### config.mk
export PLATFORM = asap7
export DESIGN_NAME = mips_bus_mem_unit_flat
export DESIGN_NICKNAME = d
export VERILOG_FILES = /design/src/rtl/mips_bus_mem_unit_if.sv /design/src/rtl/mips_bus_mem_unit.sv /design/src/flat_wrapper.sv
export SDC_FILE = /design/constraint.sdc
export NUM_CORES = 1
export LEC_CHECK = 0
export ABC_CLOCK_PERIOD_IN_PS = 940
export BUFFER_PORTS_ARGS = -buffer_cell BUFx2_ASAP7_75t_R
export CORE_MARGIN = 1
export CORE_UTILIZATION = 60
export CORNER = TC
export CTS_CLUSTER_DIAMETER = 50
export DETAILED_ROUTE_END_ITERATION = 6
export GPL_TIMING_DRIVEN = 0
export PLACE_DENSITY = 0.85
export SLEW_MARGIN = 10
export SYNTH_ARGS = -nofsm -noshare
export SYNTH_HDL_FRONTEND = slang
export SYNTH_SLANG_ARGS = --single-unit
### constraint.sdc
# times in ps, capacitances in fF
create_clock -name clk -period 940 [get_ports clk]
set_clock_uncertainty 15 [all_clocks]
set_input_delay 94 -clock clk [delete_from_list [all_inputs] [get_ports clk]]
set_output_delay 94 -clock clk [all_outputs]
set_load 3 [all_outputs]
### src/rtl/mips_bus_mem_unit_if.sv
// Avalon-MM master port bundle between the memory unit and the system bus.
// Latency: none, pure wiring.
// Backpressure: slave stalls the master by holding waitrequest high.
interface mips_bus_mem_unit_if;
    logic [31:0] address;
    logic        read;
    logic        write;
    logic [31:0] writedata;
    logic [3:0]  byteenable;
    logic        waitrequest;
    logic [31:0] readdata;

    modport master (
        output address, read, write, writedata, byteenable,
        input  waitrequest, readdata
    );

    modport slave (
        input  address, read, write, writedata, byteenable,
        output waitrequest, readdata
    );
endinterface

### src/rtl/mips_bus_mem_unit.sv
// Memory unit: arbitrates fetch vs data onto one Avalon bus, steers lanes, extends/merges loads.
// Latency: req seen in IDLE at N, strobe at N+1, done at N+2 with zero wait states.
// Backpressure: strobes held while waitrequest=1; aborts with err after WAIT_LIMIT stalled cycles.
module mips_bus_mem_unit #(
    parameter int WAIT_LIMIT = 16,
    parameter int CNT_W      = 8
) (
    input  logic        clk,
    input  logic        reset,
    input  logic        fetch_req,
    input  logic [31:0] fetch_addr,
    output logic        fetch_done,
    output logic [31:0] fetch_instr,
    output logic        fetch_err,
    input  logic        mem_req,
    input  logic        mem_we,
    input  logic [1:0]  mem_size,
    input  logic        mem_signed,
    input  logic [31:0] mem_addr,
    input  logic [31:0] mem_wdata,
    input  logic [31:0] mem_rt_old,
    output logic        mem_done,
    output logic [31:0] mem_rdata,
    output logic        mem_err,
    output logic        busy,
    mips_bus_mem_unit_if.master bus
);
    typedef enum logic [1:0] {IDLE, BUS, RESP} state_t;

    localparam logic [CNT_W-1:0] LIMIT_M1 = CNT_W'(WAIT_LIMIT - 1);

    state_t state_q, state_d;

    // Operands of the accepted request
    logic             own_mem_q, we_q, sgn_q;
    logic [1:0]       size_q, off_q;
    logic [31:0]      rt_q;
    logic [CNT_W-1:0] wait_cnt_q;

    // Registered outputs and their next values
    logic [31:0] address_q, address_d, wd_q, wd_d;
    logic [3:0]  be_q, be_d;
    logic        read_q, read_d, write_q, write_d;
    logic        fetch_done_q, fetch_done_d, fetch_err_q, fetch_err_d;
    logic        mem_done_q, mem_done_d, mem_err_q, mem_err_d;
    logic [31:0] fetch_instr_q, fetch_instr_d, mem_rdata_q, mem_rdata_d;

    // Accept-side decode
    logic        take_any, acc_bad, acc_we;
    logic [31:0] acc_addr, acc_wd;
    logic [3:0]  acc_be;
    logic        timeout;

    // Load extension and LWL/LWR merge; b is the byte offset within the word
    function automatic logic [31:0] load_result(input logic [31:0] rd, input logic [1:0] size,
                                                input logic sgn, input logic [1:0] b,
                                                input logic [31:0] rt);
        logic [4:0]  sh_b, sh_l;
        logic [7:0]  byte_v;
        logic [15:0] half_v;
        logic [31:0] res;
        sh_b   = {b, 3'b000};
        sh_l   = {~b, 3'b000};
        byte_v = 8'(rd >> sh_b);
        half_v = b[1] ? rd[31:16] : rd[15:0];
        case (size)
            2'd0:    res = {{24{sgn & byte_v[7]}}, byte_v};
            2'd1:    res = {{16{sgn & half_v[15]}}, half_v};
            2'd2:    res = rd;
            default: res = sgn ? ((rd >> sh_b) | (rt & ~(32'hFFFF_FFFF >> sh_b)))
                               : ((rd << sh_l) | (rt & ~(32'hFFFF_FFFF << sh_l)));
        endcase
        return res;
    endfunction

    assign timeout = (WAIT_LIMIT != 0) && (wait_cnt_q == LIMIT_M1);

    // Decode the request that IDLE would accept this cycle (data wins)
    always_comb begin
        take_any = mem_req | fetch_req;
        acc_addr = mem_req ? mem_addr : fetch_addr;
        acc_we   = mem_req & mem_we;
        acc_bad  = 1'b0;
        acc_be   = 4'b1111;
        acc_wd   = 32'h0;
        if (mem_req) begin
            case (mem_size)
                2'd1:    acc_bad = mem_addr[0];
                2'd2:    acc_bad = (mem_addr[1:0] != 2'b00);
                2'd3:    acc_bad = mem_we;
                default: acc_bad = 1'b0;
            endcase
            if (mem_we) begin
                case (mem_size)
                    2'd0: begin
                        acc_be = 4'b0001 << mem_addr[1:0];
                        acc_wd = {4{mem_wdata[7:0]}};
                    end
                    2'd1: begin
                        acc_be = mem_addr[1] ? 4'b1100 : 4'b0011;
                        acc_wd = {2{mem_wdata[15:0]}};
                    end
                    default: begin
                        acc_be = 4'b1111;
                        acc_wd = mem_wdata;
                    end
                endcase
            end
        end else begin
            acc_bad = (fetch_addr[1:0] != 2'b00);
        end
    end

    // State register and registered outputs
    always_ff @(posedge clk) begin
        if (reset) begin
            state_q       <= IDLE;
            address_q     <= 32'h0;
            wd_q          <= 32'h0;
            be_q          <= 4'b0000;
            read_q        <= 1'b0;
            write_q       <= 1'b0;
            fetch_done_q  <= 1'b0;
            fetch_err_q   <= 1'b0;
            fetch_instr_q <= 32'h0;
            mem_done_q    <= 1'b0;
            mem_err_q     <= 1'b0;
            mem_rdata_q   <= 32'h0;
        end else begin
            state_q       <= state_d;
            address_q     <= address_d;
            wd_q          <= wd_d;
            be_q          <= be_d;
            read_q        <= read_d;
            write_q       <= write_d;
            fetch_done_q  <= fetch_done_d;
            fetch_err_q   <= fetch_err_d;
            fetch_instr_q <= fetch_instr_d;
            mem_done_q    <= mem_done_d;
            mem_err_q     <= mem_err_d;
            mem_rdata_q   <= mem_rdata_d;
        end
    end

    // Next-state: bad requests skip the bus, bus ends on ready or timeout, RESP lasts one cycle
    always_comb begin
        state_d = state_q;
        case (state_q)
            IDLE:    if (take_any) state_d = acc_bad ? RESP : BUS;
            BUS:     if (!bus.waitrequest || timeout) state_d = RESP;
            RESP:    state_d = IDLE;
            default: state_d = IDLE;
        endcase
    end

    // Next output values; done/err are single-cycle, bus fields hold while stalled
    always_comb begin
        address_d     = address_q;
        wd_d          = wd_q;
        be_d          = be_q;
        read_d        = read_q;
        write_d       = write_q;
        fetch_instr_d = fetch_instr_q;
        mem_rdata_d   = mem_rdata_q;
        fetch_done_d  = 1'b0;
        fetch_err_d   = 1'b0;
        mem_done_d    = 1'b0;
        mem_err_d     = 1'b0;
        case (state_q)
            IDLE: begin
                if (take_any && acc_bad) begin
                    mem_done_d   = mem_req;
                    mem_err_d    = mem_req;
                    fetch_done_d = !mem_req;
                    fetch_err_d  = !mem_req;
                    if (mem_req) mem_rdata_d = 32'h0;
                end else if (take_any) begin
                    address_d = {acc_addr[31:2], 2'b00};
                    read_d    = !acc_we;
                    write_d   = acc_we;
                    be_d      = acc_be;
                    wd_d      = acc_wd;
                end
            end
            BUS: begin
                if (!bus.waitrequest || timeout) begin
                    read_d       = 1'b0;
                    write_d      = 1'b0;
                    mem_done_d   = own_mem_q;
                    fetch_done_d = !own_mem_q;
                    mem_err_d    = own_mem_q & bus.waitrequest;
                    fetch_err_d  = !own_mem_q & bus.waitrequest;
                    if (own_mem_q)
                        mem_rdata_d = (we_q || bus.waitrequest) ? 32'h0
                                    : load_result(bus.readdata, size_q, sgn_q, off_q, rt_q);
                    else if (!bus.waitrequest)
                        fetch_instr_d = bus.readdata;
                end
            end
            default: ;
        endcase
    end

    // Latch accepted operands and count stalled bus cycles
    always_ff @(posedge clk) begin
        if (reset) begin
            own_mem_q  <= 1'b0;
            we_q       <= 1'b0;
            sgn_q      <= 1'b0;
            size_q     <= 2'd0;
            off_q      <= 2'd0;
            rt_q       <= 32'h0;
            wait_cnt_q <= '0;
        end else if (state_q == IDLE) begin
            wait_cnt_q <= '0;
            if (take_any) begin
                own_mem_q <= mem_req;
                we_q      <= acc_we;
                sgn_q     <= mem_signed;
                size_q    <= mem_req ? mem_size : 2'd2;
                off_q     <= acc_addr[1:0];
                rt_q      <= mem_rt_old;
            end
        end else if (state_q == BUS && bus.waitrequest) begin
            wait_cnt_q <= wait_cnt_q + 1'b1;
        end
    end

    assign busy           = (state_q != IDLE);
    assign fetch_done     = fetch_done_q;
    assign fetch_err      = fetch_err_q;
    assign fetch_instr    = fetch_instr_q;
    assign mem_done       = mem_done_q;
    assign mem_err        = mem_err_q;
    assign mem_rdata      = mem_rdata_q;
    assign bus.address    = address_q;
    assign bus.read       = read_q;
    assign bus.write      = write_q;
    assign bus.writedata  = wd_q;
    assign bus.byteenable = be_q;
endmodule
### src/flat_wrapper.sv
// flat-port wrapper written by rule: the top's interface ports become plain ports
module mips_bus_mem_unit_flat 
#(
    parameter int WAIT_LIMIT = 16,
    parameter int CNT_W      = 8
)
  (clk, reset, fetch_req, fetch_addr, fetch_done, fetch_instr, fetch_err, mem_req, mem_we, mem_size, mem_signed, mem_addr, mem_wdata, mem_rt_old, mem_done, mem_rdata, mem_err, busy, bus_address, bus_read, bus_write, bus_writedata, bus_byteenable, bus_waitrequest, bus_readdata);
  mips_bus_mem_unit_if bus_i ();
  input  logic clk;
  input  logic reset;
  input  logic fetch_req;
  input  logic [31:0] fetch_addr;
  output logic fetch_done;
  output logic [31:0] fetch_instr;
  output logic fetch_err;
  input  logic mem_req;
  input  logic mem_we;
  input  logic [1:0] mem_size;
  input  logic mem_signed;
  input  logic [31:0] mem_addr;
  input  logic [31:0] mem_wdata;
  input  logic [31:0] mem_rt_old;
  output logic mem_done;
  output logic [31:0] mem_rdata;
  output logic mem_err;
  output logic busy;
  output wire logic [$bits(bus_i.address)-1:0] bus_address;
  output wire logic [$bits(bus_i.read)-1:0] bus_read;
  output wire logic [$bits(bus_i.write)-1:0] bus_write;
  output wire logic [$bits(bus_i.writedata)-1:0] bus_writedata;
  output wire logic [$bits(bus_i.byteenable)-1:0] bus_byteenable;
  input wire logic [$bits(bus_i.waitrequest)-1:0] bus_waitrequest;
  input wire logic [$bits(bus_i.readdata)-1:0] bus_readdata;
  assign bus_address = bus_i.address;
  assign bus_read = bus_i.read;
  assign bus_write = bus_i.write;
  assign bus_writedata = bus_i.writedata;
  assign bus_byteenable = bus_i.byteenable;
  assign bus_i.waitrequest = bus_waitrequest;
  assign bus_i.readdata = bus_readdata;
  mips_bus_mem_unit #(.WAIT_LIMIT(WAIT_LIMIT), .CNT_W(CNT_W)) u_core (.clk(clk), .reset(reset), .fetch_req(fetch_req), .fetch_addr(fetch_addr), .fetch_done(fetch_done), .fetch_instr(fetch_instr), .fetch_err(fetch_err), .mem_req(mem_req), .mem_we(mem_we), .mem_size(mem_size), .mem_signed(mem_signed), .mem_addr(mem_addr), .mem_wdata(mem_wdata), .mem_rt_old(mem_rt_old), .mem_done(mem_done), .mem_rdata(mem_rdata), .mem_err(mem_err), .busy(busy), .bus(bus_i));
endmodule
Word level (Yosys, flattened, before mapping)
Cells that the tools add are included.

cells by class
  mux-type cells = 41
  add/sub/neg operators = 1
  equality and inequality tests = 13
  reductions and logical operators = 22
  bitwise operators = 16
  shift operators = 5

operators by type and width
  kind                   number
  $mux 32                9
  $pmux 32 s2            2
  $pmux 32 s3            1
  $and 32x32->32         2
  $not 32->32            2
  $or 32x32->32          2
  $shl 32x5->32          1
  $shl 32x5->32 const A  1
  $shr 32x5->32          1
  $shr 32x5->32 const A  1
  $mux 16                1
  $mux 1                 12
  $mux 4                 3
  $pmux 1 s2             6
  $add 8x1->8 const B    1
  $eq 8x4->1 const B     1
  $mux 2                 4
  $ne 2x1->1 const B     4
  $pmux 4 s2             1
  $reduce_and 4->1       2
  $reduce_bool 2->1      4
  $eq 2x1->1 const B     3
  $eq 2x2->1 const B     3
  $logic_not 2->1        3
  other kinds (15)       28

word-level totals
  output and inout bits = 139
  bits in registers = 185

Longest topological paths before layout
Gate-level depths: netlist of run 1.

  depth after elaboration = 11
  gate-level depth with buffers = 9

Least setup slack after synthesis of run 1
OpenSTA, ideal clock, no wires.

  path kind = input port to flip-flop
  start point = input port mem_size[1]
  end point = register u_core.address_q[15] (netlist: u_core.bus.address[15])
  stages = 9
  setup slack = 589.6 ps
  arrival time = 315.3 ps
  library setup time = 20.1 ps
  cell sequence = BUFx4f -> AND2x2 -> OA211x2 -> BUFx6f -> OR3x1 -> BUFx3 -> BUFx3 -> NAND2x1 -> OA211x2

between the ends
  word-level cells in the longest chain between the ends = 6

ends and longest elaborated chain
  element                                   RTL line                  RTL
  start, declared                           flat_wrapper.sv:18        input logic [1:0] mem_size;
  $eq 2x2->1 or $eq 2x1->1 (tied branches)  mips_bus_mem_unit.sv:87   case (mem_size)
  $pmux 1 s3 *                              mips_bus_mem_unit.sv:87
  $mux 1 *                                  mips_bus_mem_unit.sv:86   if (mem_req) begin
  $logic_and 1x1->1 *                       mips_bus_mem_unit.sv:171  if (take_any && acc_bad) begin
  $not 1->1 (no line) *                     --
  $reduce_and 3->1 (no line) *              --
  end signal, assigned                      mips_bus_mem_unit.sv:131  address_q <= address_d;
  end, declared                             mips_bus_mem_unit.sv:41   logic [31:0] address_q, address_d, wd_q, wd_d;

Every way passes the cells marked *; elsewhere a longest branch is shown, timed or not.
A chain may end at the register's enable or synchronous reset.

Final worst setup path of run 1
  start point = register u_core.wait_cnt_q[0]
  end point = register u_core.mem_rdata_q[3] (netlist: u_core.mem_rdata[3])

between the ends
  word-level cells in the longest chain between the ends = 4

ends and longest elaborated chain
  element                     RTL line                  RTL
  start, declared             mips_bus_mem_unit.sv:38   logic [CNT_W-1:0] wait_cnt_q;
  start signal, assigned      mips_bus_mem_unit.sv:225  wait_cnt_q <= wait_cnt_q + 1'b1;
  $eq 8x4->1                  mips_bus_mem_unit.sv:76   assign timeout = (WAIT_LIMIT != 0) && (wait_cnt_q == LIMIT_M1);
  $logic_or 1x1->1            mips_bus_mem_unit.sv:186  if (!bus.waitrequest || timeout) begin
  $ne 2x1->1 (no line)        --
  $reduce_and 5->1 (no line)  --
  end signal, assigned        mips_bus_mem_unit.sv:141  mem_rdata_q <= mem_rdata_d;
  end, declared               mips_bus_mem_unit.sv:46   logic [31:0] fetch_instr_q, fetch_instr_d, mem_rdata_q, mem_rdata_d;

No other way between the ends.

==> results of run 1 <==
registers in the layout, indices dropped and copies added (netlist names), 2 cells and up:
name / count
u_core.bus.writedata: 32
u_core.fetch_instr: 32
u_core.mem_rdata: 32
u_core.rt_q: 32
u_core.bus.address: 30
u_core.wait_cnt_q: 8
u_core.bus.byteenable: 4
u_core.off_q: 2
u_core.size_q: 2
u_core.state_q: 2
how the worst min path moves through the flow:
| stage | from | end | slack (ps) |
|---|---|---|---|
| after global routing | mem_rt_old[4] | u_core.rt_q[4] | 17 |
| after detailed placement | u_core.mem_rdata[19] | u_core.mem_rdata[19] | 49 |
| after CTS | mem_rt_old[4] | u_core.rt_q[4] | 21 |
| after global placement | u_core.mem_rdata[25] | u_core.mem_rdata[25] | 48 |
| final | mem_rt_old[9] | u_core.rt_q[9] | 22 |
| after floorplan | u_core.wait_cnt_q[3] | u_core.wait_cnt_q[3] | 51 |
kinds of logic after synthesis:
kind of cell / synth area share
AOI/OAI and AO/OA: 0.351
and+or+nand+nor: 0.203
buffers and inverters: 0.110
DFF: 0.333
xor gates and xnor gates: 0.00297
other: 0.000270
layout make-up:
type / instances / area share
Timing Repair Buffer: 303 / 0.114
Buffer: 123 / 0.0488
Clock inverter: 13 / 0.0135
Tie cell: 2 / 0.000451
Inverter: 191 / 0.0432
Multi-Input combinational cell: 853 / 0.465
Clock buffer: 19 / 0.0194
Tap cell: 120 / 0.0180
Sequential cell: 185 / 0.278
power by group through the flow:
stage          Sequential (µW)  Combinational [µW]  Clock (µW)
6_report                   271                 221         200
5_1_grt                    272                 228         206
4_1_cts                    271                 218         200
3_5_place_dp               280                 217           0
3_3_place_gp               280                 215           0
2_1_floorplan              278                 168           0
layer usage:
metal | wire length, µm | vias up
M2 | 1500 | 7391
M1 | - | 5306
M6 | 5 | 0
M7 | 0 | -
M5 | 290 | 4
M3 | 2120 | 1358
M4 | 713 | 290
per-stage QoR:
stage | instances | setup WS, ps | total power, µW | instance area (µm²) | hold slack (ps)
floorplan | 1354 | 590 | 445 | 162 | 51.5
global placement | 1777 | 563 | 495 | 188 | 48.4
detailed placement | 1777 | 561 | 497 | 188 | 48.8
CTS | 1809 | 592 | 689 | 194 | 21.0
global route | 1809 | 580 | 707 | 194 | 17.1
finish | 1809 | 586 | 693 | 194 | 21.5
layout by cell type (no fill, tap or decap), drive strengths merged, types with 5 or more instances in the layout:
| cell | count |
|---|---|
| AND2 | 95 |
| AND3 | 10 |
| AND4 | 18 |
| AO21 | 145 |
| AO211 | 6 |
| AO31 | 10 |
| AO32 | 33 |
| AOI21 | 13 |
| AOI211 | 16 |
| BUF | 445 |
| CKINVDC | 5 |
| DFFHQN | 185 |
| INV | 199 |
| NAND2 | 152 |
| NAND3 | 16 |
| NOR2 | 17 |
| OA21 | 48 |
| OA211 | 156 |
| OAI21 | 40 |
| OAI22 | 10 |
| OR2 | 11 |
| OR3 | 20 |
| OR4 | 13 |
==> out/metrics.cfg, run 1 <==
[run_status]
outcome=completed

[sta]
finalCritPeriodShare=0.377
finalSetupTns_ps=0
slew_viol_final=0
period_needed_ps=354
rsz0062_at_grt=false
hold_viol=0
max_freq_mhz=2820
tightest_slew_ps=132
finalSetupViolations=0
relSlewSlack=0.587

[critical_path]
required_ps=997
reg2reg_from=u_core.wait_cnt_q[0]
crit_fanout=10
crit_end=u_core.mem_rdata[3]
cpPeakStageDelay_ps=67
crit_path_end_kind=flip-flop
crit_type=reg2reg
setup.worst_path.start=u_core.wait_cnt_q[0]
critical_path.slowest_cell=DFFHQNx1
critical_path.cell_chain=OR3x1 > OR4x1 > AO21x1 > AOI21x1 > BUFx2 > AO32x1
path_buf_inv=1
critPathArrivalTime_ps=411
start_kind=flip-flop
rr_worst_depth=6
regToRegEndpoint=u_core.mem_rdata[3]
cpLargestDelayFamily=compound AO/OA/AOI/OAI gates
rrSetupSlack_ps=586
cp.depth=6

[power]
power_density_nw_per_um2=3570
p_leak_uw=0.174
clockPowerShare=0.289
switching_share=0.345
p_comb_frac=0.319
switchingPower_uw=239
seq_power_share=0.392
peakVddDrop_uv=1820
internal-power_uw=453

[cells_and_area]
area_delta_synth_final_pct=19.8
multi_input_area_um2=90.3
diodes=0
register_area_um2=53.9
drive_above_1_share=0.471
fin_util=0.733
fillCellCount=1396
layout.nets=1845

[clocking]
numCtsBuffers=17
clk_pin_slew_ps=20
cts_sinks=185
cts_repair_resize_count=0
cts_max_path_buffers=2
ctsHoldBuffers=0
cts_max_level=4
root_buffer=BUFx4
postCtsSetupBuffers=0
cts_tree=built
clk_latency_ps=87

[yosys]
synth_seq_cells=185
yosysWarnings=1
yosysMostFrequentCell=INVx1
syn_avg_cell_area_um2=0.120
netlist_top_cells_area=DFFHQNx1, OA211x2, NAND2x1, AO21x1, INVx1
ys_types=40
syn_area_um2=162
synth_commonest_cells=INVx1, DFFHQNx1, OA211x2
yosysTopAreaCellShare=0.333
synth-seq-area-share=0.333
netlist_instances=1353
synth_flop_cell=DFFHQNx1
synth_async_sr_flop_share=0
yosysTopAreaCell=DFFHQNx1

[route]
first_pass_iters=4
viasPerCell=7.93
drtIter0Drc=372
drt-total-wl_mm=4.63
vias=14300
avgRoutedWirePerCell_um=2.56
drc=0
ant_nets=0

[hold_path]
hold_path_depth=2
hp-class=in2reg

[grt]
grt_pass1_vias=13100
grt.total_usage=0.159
gr-max-usage-layer=M2
grt_max_degree=20
use_m2=0.340
grtUsagem4=0.0706
grt_use_m3=0.312
grt_pass1_wl_mm=6.89
grt_overflow=0

[floorplan]
start_util=0.612
fp.coreArea_um2=265
fp-row-count=60
ios=308
die_x_um=18.4
dieArea_um2=340
fp.dieH_um=18.4

[placed_design]
dp_hpwl_mm=3.70
gp_congestion=0.657
port_buffers=303

[run]
cap_viol_max_count=0

No activity file was read; power rests on OpenSTA's default activity.
==> run 2: changes to the inputs <==
- ABC_CLOCK_PERIOD_IN_PS: 940 -> 350
- CORE_UTILIZATION: 60 -> 55
- PLACE_DENSITY: 0.85 -> 0.78
- clock period: 940 -> 350 ps (I/O delays scaled with it)
==> run 2 against run 1 <==
- critical path depth unchanged
- critical path type unchanged
- power rose to 2.8 times the previous value
- highest routed layer unchanged
- maximum frequency up 3.5%
- sequential cell count unchanged
==> out/metrics.cfg, run 2 (synthesis results as in run 1) <==
[floorplan]
die_x_um=19.2
fp-row-count=63
fp.dieH_um=19.2
fp.coreArea_um2=291
ios=308
start_util=0.557
dieArea_um2=367

[route]
wl_m4_um=761
wl_m3_mm=2.47
avgRoutedWirePerCell_um=2.43
drc=0
wl_m2_mm=1.61
first_pass_iters=4
vias=16000
drtIter0Drc=378
drt-total-wl_mm=5.16
viasPerCell=7.54
ant_nets=0

[sta]
finalCritPeriodShare=0.978
finalSetupViolations=0
relSlewSlack=0.587
hold_viol=0
rsz0062_at_grt=false
max_freq_mhz=2920
tightest_slew_ps=132
period_needed_ps=342
slew_viol_final=0
finalSetupTns_ps=0
finalWorstSetupSlack_ps=7.67

[critical_path]
start_kind=flip-flop
crit_fanout=10
critical_path.cell_chain=OR3x1 > OR4x2 > AO21x1 > AOI21x1 > BUFx3 > AO32x1
crit_path_end_kind=flip-flop
critPathArrivalTime_ps=400
required_ps=408
crit_type=reg2reg
cpPeakStageDelay_ps=63
critical_path.slowest_cell=DFFHQNx1

[cells_and_area]
drive_above_1_share=0.555
layout.nets=2157
diodes=0
final_cell_mix=BUFx2, INVx1, DFFHQNx1
instances_no_fill=2126
layout_commonest_cell=BUFx2
area_delta_synth_final_pct=34.2

[run_status]
outcome=completed

[clocking]
cts_max_level=4
cts_max_path_buffers=2
numCtsBuffers=17
clk_latency_ps=89
root_buffer=BUFx4
clk_pin_slew_ps=18
cts_sinks=185
cts_tree=built

[placed_design]
port_buffers=303
gp_congestion=0.671
dpl.cell_count=1783
dp_slack_ps=1.16
dp_hpwl_mm=3.74

[power]
power_density_nw_per_um2=9050
peakVddDrop_uv=4430
p_leak_uw=0.198

[grt]
grt_max_degree=18
grt.total_usage=0.167
grt_overflow=0
grt_pass1_wl_mm=7.70
grt_pass1_vias=14800

[run]
cap_viol_max_count=0

[hold_path]
hp-class=in2reg

## run 2: cell count changes in the layout (fill, tap and decap cells not counted), sizes merged
cell	before	now
BUF	445	759
INV	199	196
## run 2: path summary, 6_finish.rpt
kind | startpoint | to | slack (ps) | cells past startpoint
setup / recovery | u_core.wait_cnt_q[0] | u_core.mem_rdata[1] | 8 | 6
hold / removal | bus_waitrequest | u_core.fetch_err | 2 | 5
setup reg to reg | u_core.wait_cnt_q[0] | u_core.mem_rdata[1] | 8 | 6
hold reg to reg | u_core.mem_rdata[25] | u_core.mem_rdata[25] | 48 | 2
## run 2: metrics by stage
stage / utilization / total power (µW) / area (µm²) / hold slack [ps]
after floorplan: - / 1200 / 162 / 39.4
after global routing: 0.748 / 2010 / 218 / 0.125
final: 0.748 / 1970 / 218 / 2.27
after global placement: 0.645 / 1330 / 188 / 48.4
after CTS: 0.746 / 1950 / 217 / 0.187
after detailed placement: 0.645 / 1340 / 188 / 48.5
## run 2: layout make-up
cell class                 instances  area [µm²]
buffer                           123        9.49
fill                            1379        73.5
tie                                2      0.0875
tap                              126        3.67
inverter                         191        8.40
clock buffer                      21        4.80
clock inverter                    10        2.08
sequential                       185        54.0
timing repair buffer             615        44.9
multi-input combinational        853        90.3
## run 2: critical path, delay by kind of cell (launching register included)
family,cells,cell delay [ps]
compound gates,3,102
buf+inv,1,38
flops,1,63
simple gates,2,104
## run 2: layer usage
metal,vias to the layer above,global-route usage,part of all wire
M7,-,0,0
M6,0,0.00171,0.0016
M5,11,0.0650,0.060
M4,321,0.0644,0.15
M3,1560,0.340,0.48
M2,8208,0.346,0.31
M1,5929,-,-
## run 2: what timing repair did
item,4_1_cts,5_1_grt
setup buffers,0,2
hold buffers,307,3
setup endpoints to repair,0,55
hold endpoints to repair,159,3
gates resized for setup,0,4
## run 2: report_power, final
part	internal (µW)	switching (µW)
clock network	309	260
logic	320	350
registers	695	35.2
total	1320	645
==> run 3: changes to the inputs <==
- ABC_AREA: not set -> 1
- CORE_UTILIZATION: 55 -> 45
- PLACE_DENSITY: 0.78 -> 0.65
==> run 3 against run 2 <==
- power is 9.6% higher
- register-to-register slack worse by 3 ps
- area after synthesis is 12% higher
- clock power is 2% lower
- critical endpoint is now u_core.mem_rdata[21]
- via count is 4.7% higher
- cell count is 15% higher
- setup slack worse by 2.8 ps
==> out/metrics.cfg, run 3 <==
[floorplan]
dieArea_um2=487
fp-row-count=74
ios=308
fp.dieH_um=22.1
start_util=0.453
die_x_um=22.1
fp.coreArea_um2=400

[route]
avgRoutedWirePerCell_um=2.32
vias=16800
ant_nets=0
drtIter0Drc=227
viasPerCell=6.85
drc=0
drt-total-wl_mm=5.69
first_pass_iters=4

[cells_and_area]
drive_above_1_share=0.473
final_cell_mix=BUFx2, INVx1, AOI21x1
area_delta_synth_final_pct=34.0
multi_input_area_um2=107
fillCellCount=2238
register_area_um2=54.0
fin_area_um2=243
layout.nets=2459
layout_commonest_cell=BUFx2
diodes=0

[power]
peakVddDrop_uv=3940
p_comb_frac=0.392
power_uw=2160
seq_power_share=0.351
p_leak_uw=0.216
switchingPower_uw=789
clockPowerShare=0.258
internal-power_uw=1370
power_density_nw_per_um2=8890
switching_share=0.365

[placed_design]
dp_hpwl_mm=4.39
placed_area_um2=208
port_buffers=301
gp_congestion=0.633

[grt]
use_m2=0.288
grt_pass1_vias=16100
gr-max-usage-layer=M3
grt.total_usage=0.142
grtUsagem4=0.0524
grt_overflow=0
grt_pass1_wl_mm=8.51
grt_max_degree=18
grt_use_m3=0.307

[sta]
hold_viol=0
period_needed_ps=345
tightest_slew_ps=95.1
slew_viol_final=0
finalSetupTns_ps=0
hold_ws_ps=1.26
relSlewSlack=0.703
max_freq_mhz=2900
rsz0062_at_grt=false
finalCritPeriodShare=0.986
finalSetupViolations=0

[critical_path]
critical_path.cell_chain=BUFx2 > NOR2x2 > INVx2 > BUFx3 > AOI21x1 > AOI21x1 > AOI21x1 > NOR2x2
cpPeakStageDelay_ps=61
critical_path.slowest_cell=DFFHQNx1
crit_fanout=10
required_ps=411
path_buf_inv=3
crit_path_end_kind=flip-flop
critPathArrivalTime_ps=406
rrSetupSlack_ps=5
start_kind=flip-flop
cpMostUsedCell=AOI21x1
crit_type=reg2reg
cpLargestDelayFamily=buffers and inverters

[clocking]
numCtsBuffers=17
clk_pin_slew_ps=22
cts_max_path_buffers=2
clk_latency_ps=91
root_buffer=BUFx4
cts_tree=built
cts_max_level=4
postCtsSetupBuffers=0
cts_sinks=185

[yosys]
yosysTopAreaCellShare=0.298
synth_async_sr_flop_share=0
yosysMostFrequentCell=INVx1
synth_commonest_cells=INVx1, AOI21x1, DFFHQNx1
synth-seq-area-share=0.298
netlist_instances=1575
syn_area_um2=181
ys_types=31
netlist_top_cells_area=DFFHQNx1, AOI21x1, NAND2x1, OAI21x1, AO21x1
yosysTopAreaCell=DFFHQNx1
synth_flop_cell=DFFHQNx1
syn_avg_cell_area_um2=0.115
synth_seq_cells=185
yosysWarnings=1

[run_status]
outcome=completed

[hold_path]
hp-class=in2reg

[run]
cap_viol_max_count=0

run 3: power by group through the flow:
stage / registers, µW / logic [µW] / clock network [µW]
global placement: 780 / 739 / 0
CTS: 758 / 836 / 560
detailed placement: 780 / 743 / 0
finish: 757 / 846 / 556
global route: 760 / 878 / 576
floorplan: 775 / 575 / 0
run 3: cell families (layout without fill, tap and decap cells):
group | Yosys count | count (layout) | share of synthesized area
other cells | 1 | 2 | 0.000241
buf+inv | 347 | 1074 | 0.110
simple gates | 428 | 428 | 0.222
compound gates | 614 | 614 | 0.370
flops | 185 | 185 | 0.298
run 3: layout make-up:
type / count / area share
clock inverters: 11 / 0.00799
multi-input cells: 1042 / 0.442
tie cells: 2 / 0.000360
plain buffers: 121 / 0.0405
well taps: 148 / 0.0178
clock buffers: 21 / 0.0188
inverters: 226 / 0.0413
repair buffers: 695 / 0.209
flip-flops and latches: 185 / 0.222
run 3: repair_timing:
| action | in CTS | in global routing |
|---|---|---|
| hold buffers | 383 | 11 |
| endpoints found under the hold margin | 128 | 11 |
| endpoints found under the setup margin | 0 | 17 |
| gates resized for setup | 0 | 2 |
run 3: worst paths after layout:
path / start / endpoint / cells past startpoint
worst max-delay path: u_core.size_q[0] / u_core.mem_rdata[21] / 8
worst min-delay path: fetch_req / u_core.state_q[1] / 6
worst max register to register: u_core.size_q[0] / u_core.mem_rdata[21] / 8
worst min register to register: u_core.bus.address[3] / u_core.bus.address[3] / 1
run 3: layer usage:
layer,wire length [µm],part of all wire,up-vias
M6,0,0,0
M7,0,0,-
M1,-,-,6539
M3,2880,0.51,1130
M4,646,0.11,222
M2,1940,0.34,8887
M5,228,0.040,2
run 3: worst min-delay path, cell delays in order:
cell and delay (ps):
BUFx2 15, BUFx2 17, NOR2x1 12, NAND2x1 13, AND3x1 18, OA21x2 15
run 3: stage by stage:
| stage | instances | utilization | setup WS, ps |
|---|---|---|---|
| 2_1_floorplan | 1576 | - | 41.6 |
| 3_3_place_gp | 2025 | 0.518 | 7.04 |
| 3_5_place_dp | 2025 | 0.518 | 4.79 |
| 4_1_cts | 2440 | 0.604 | 4.63 |
| 5_1_grt | 2451 | 0.607 | 2.08 |
| 6_report | 2451 | 0.607 | 4.83 |
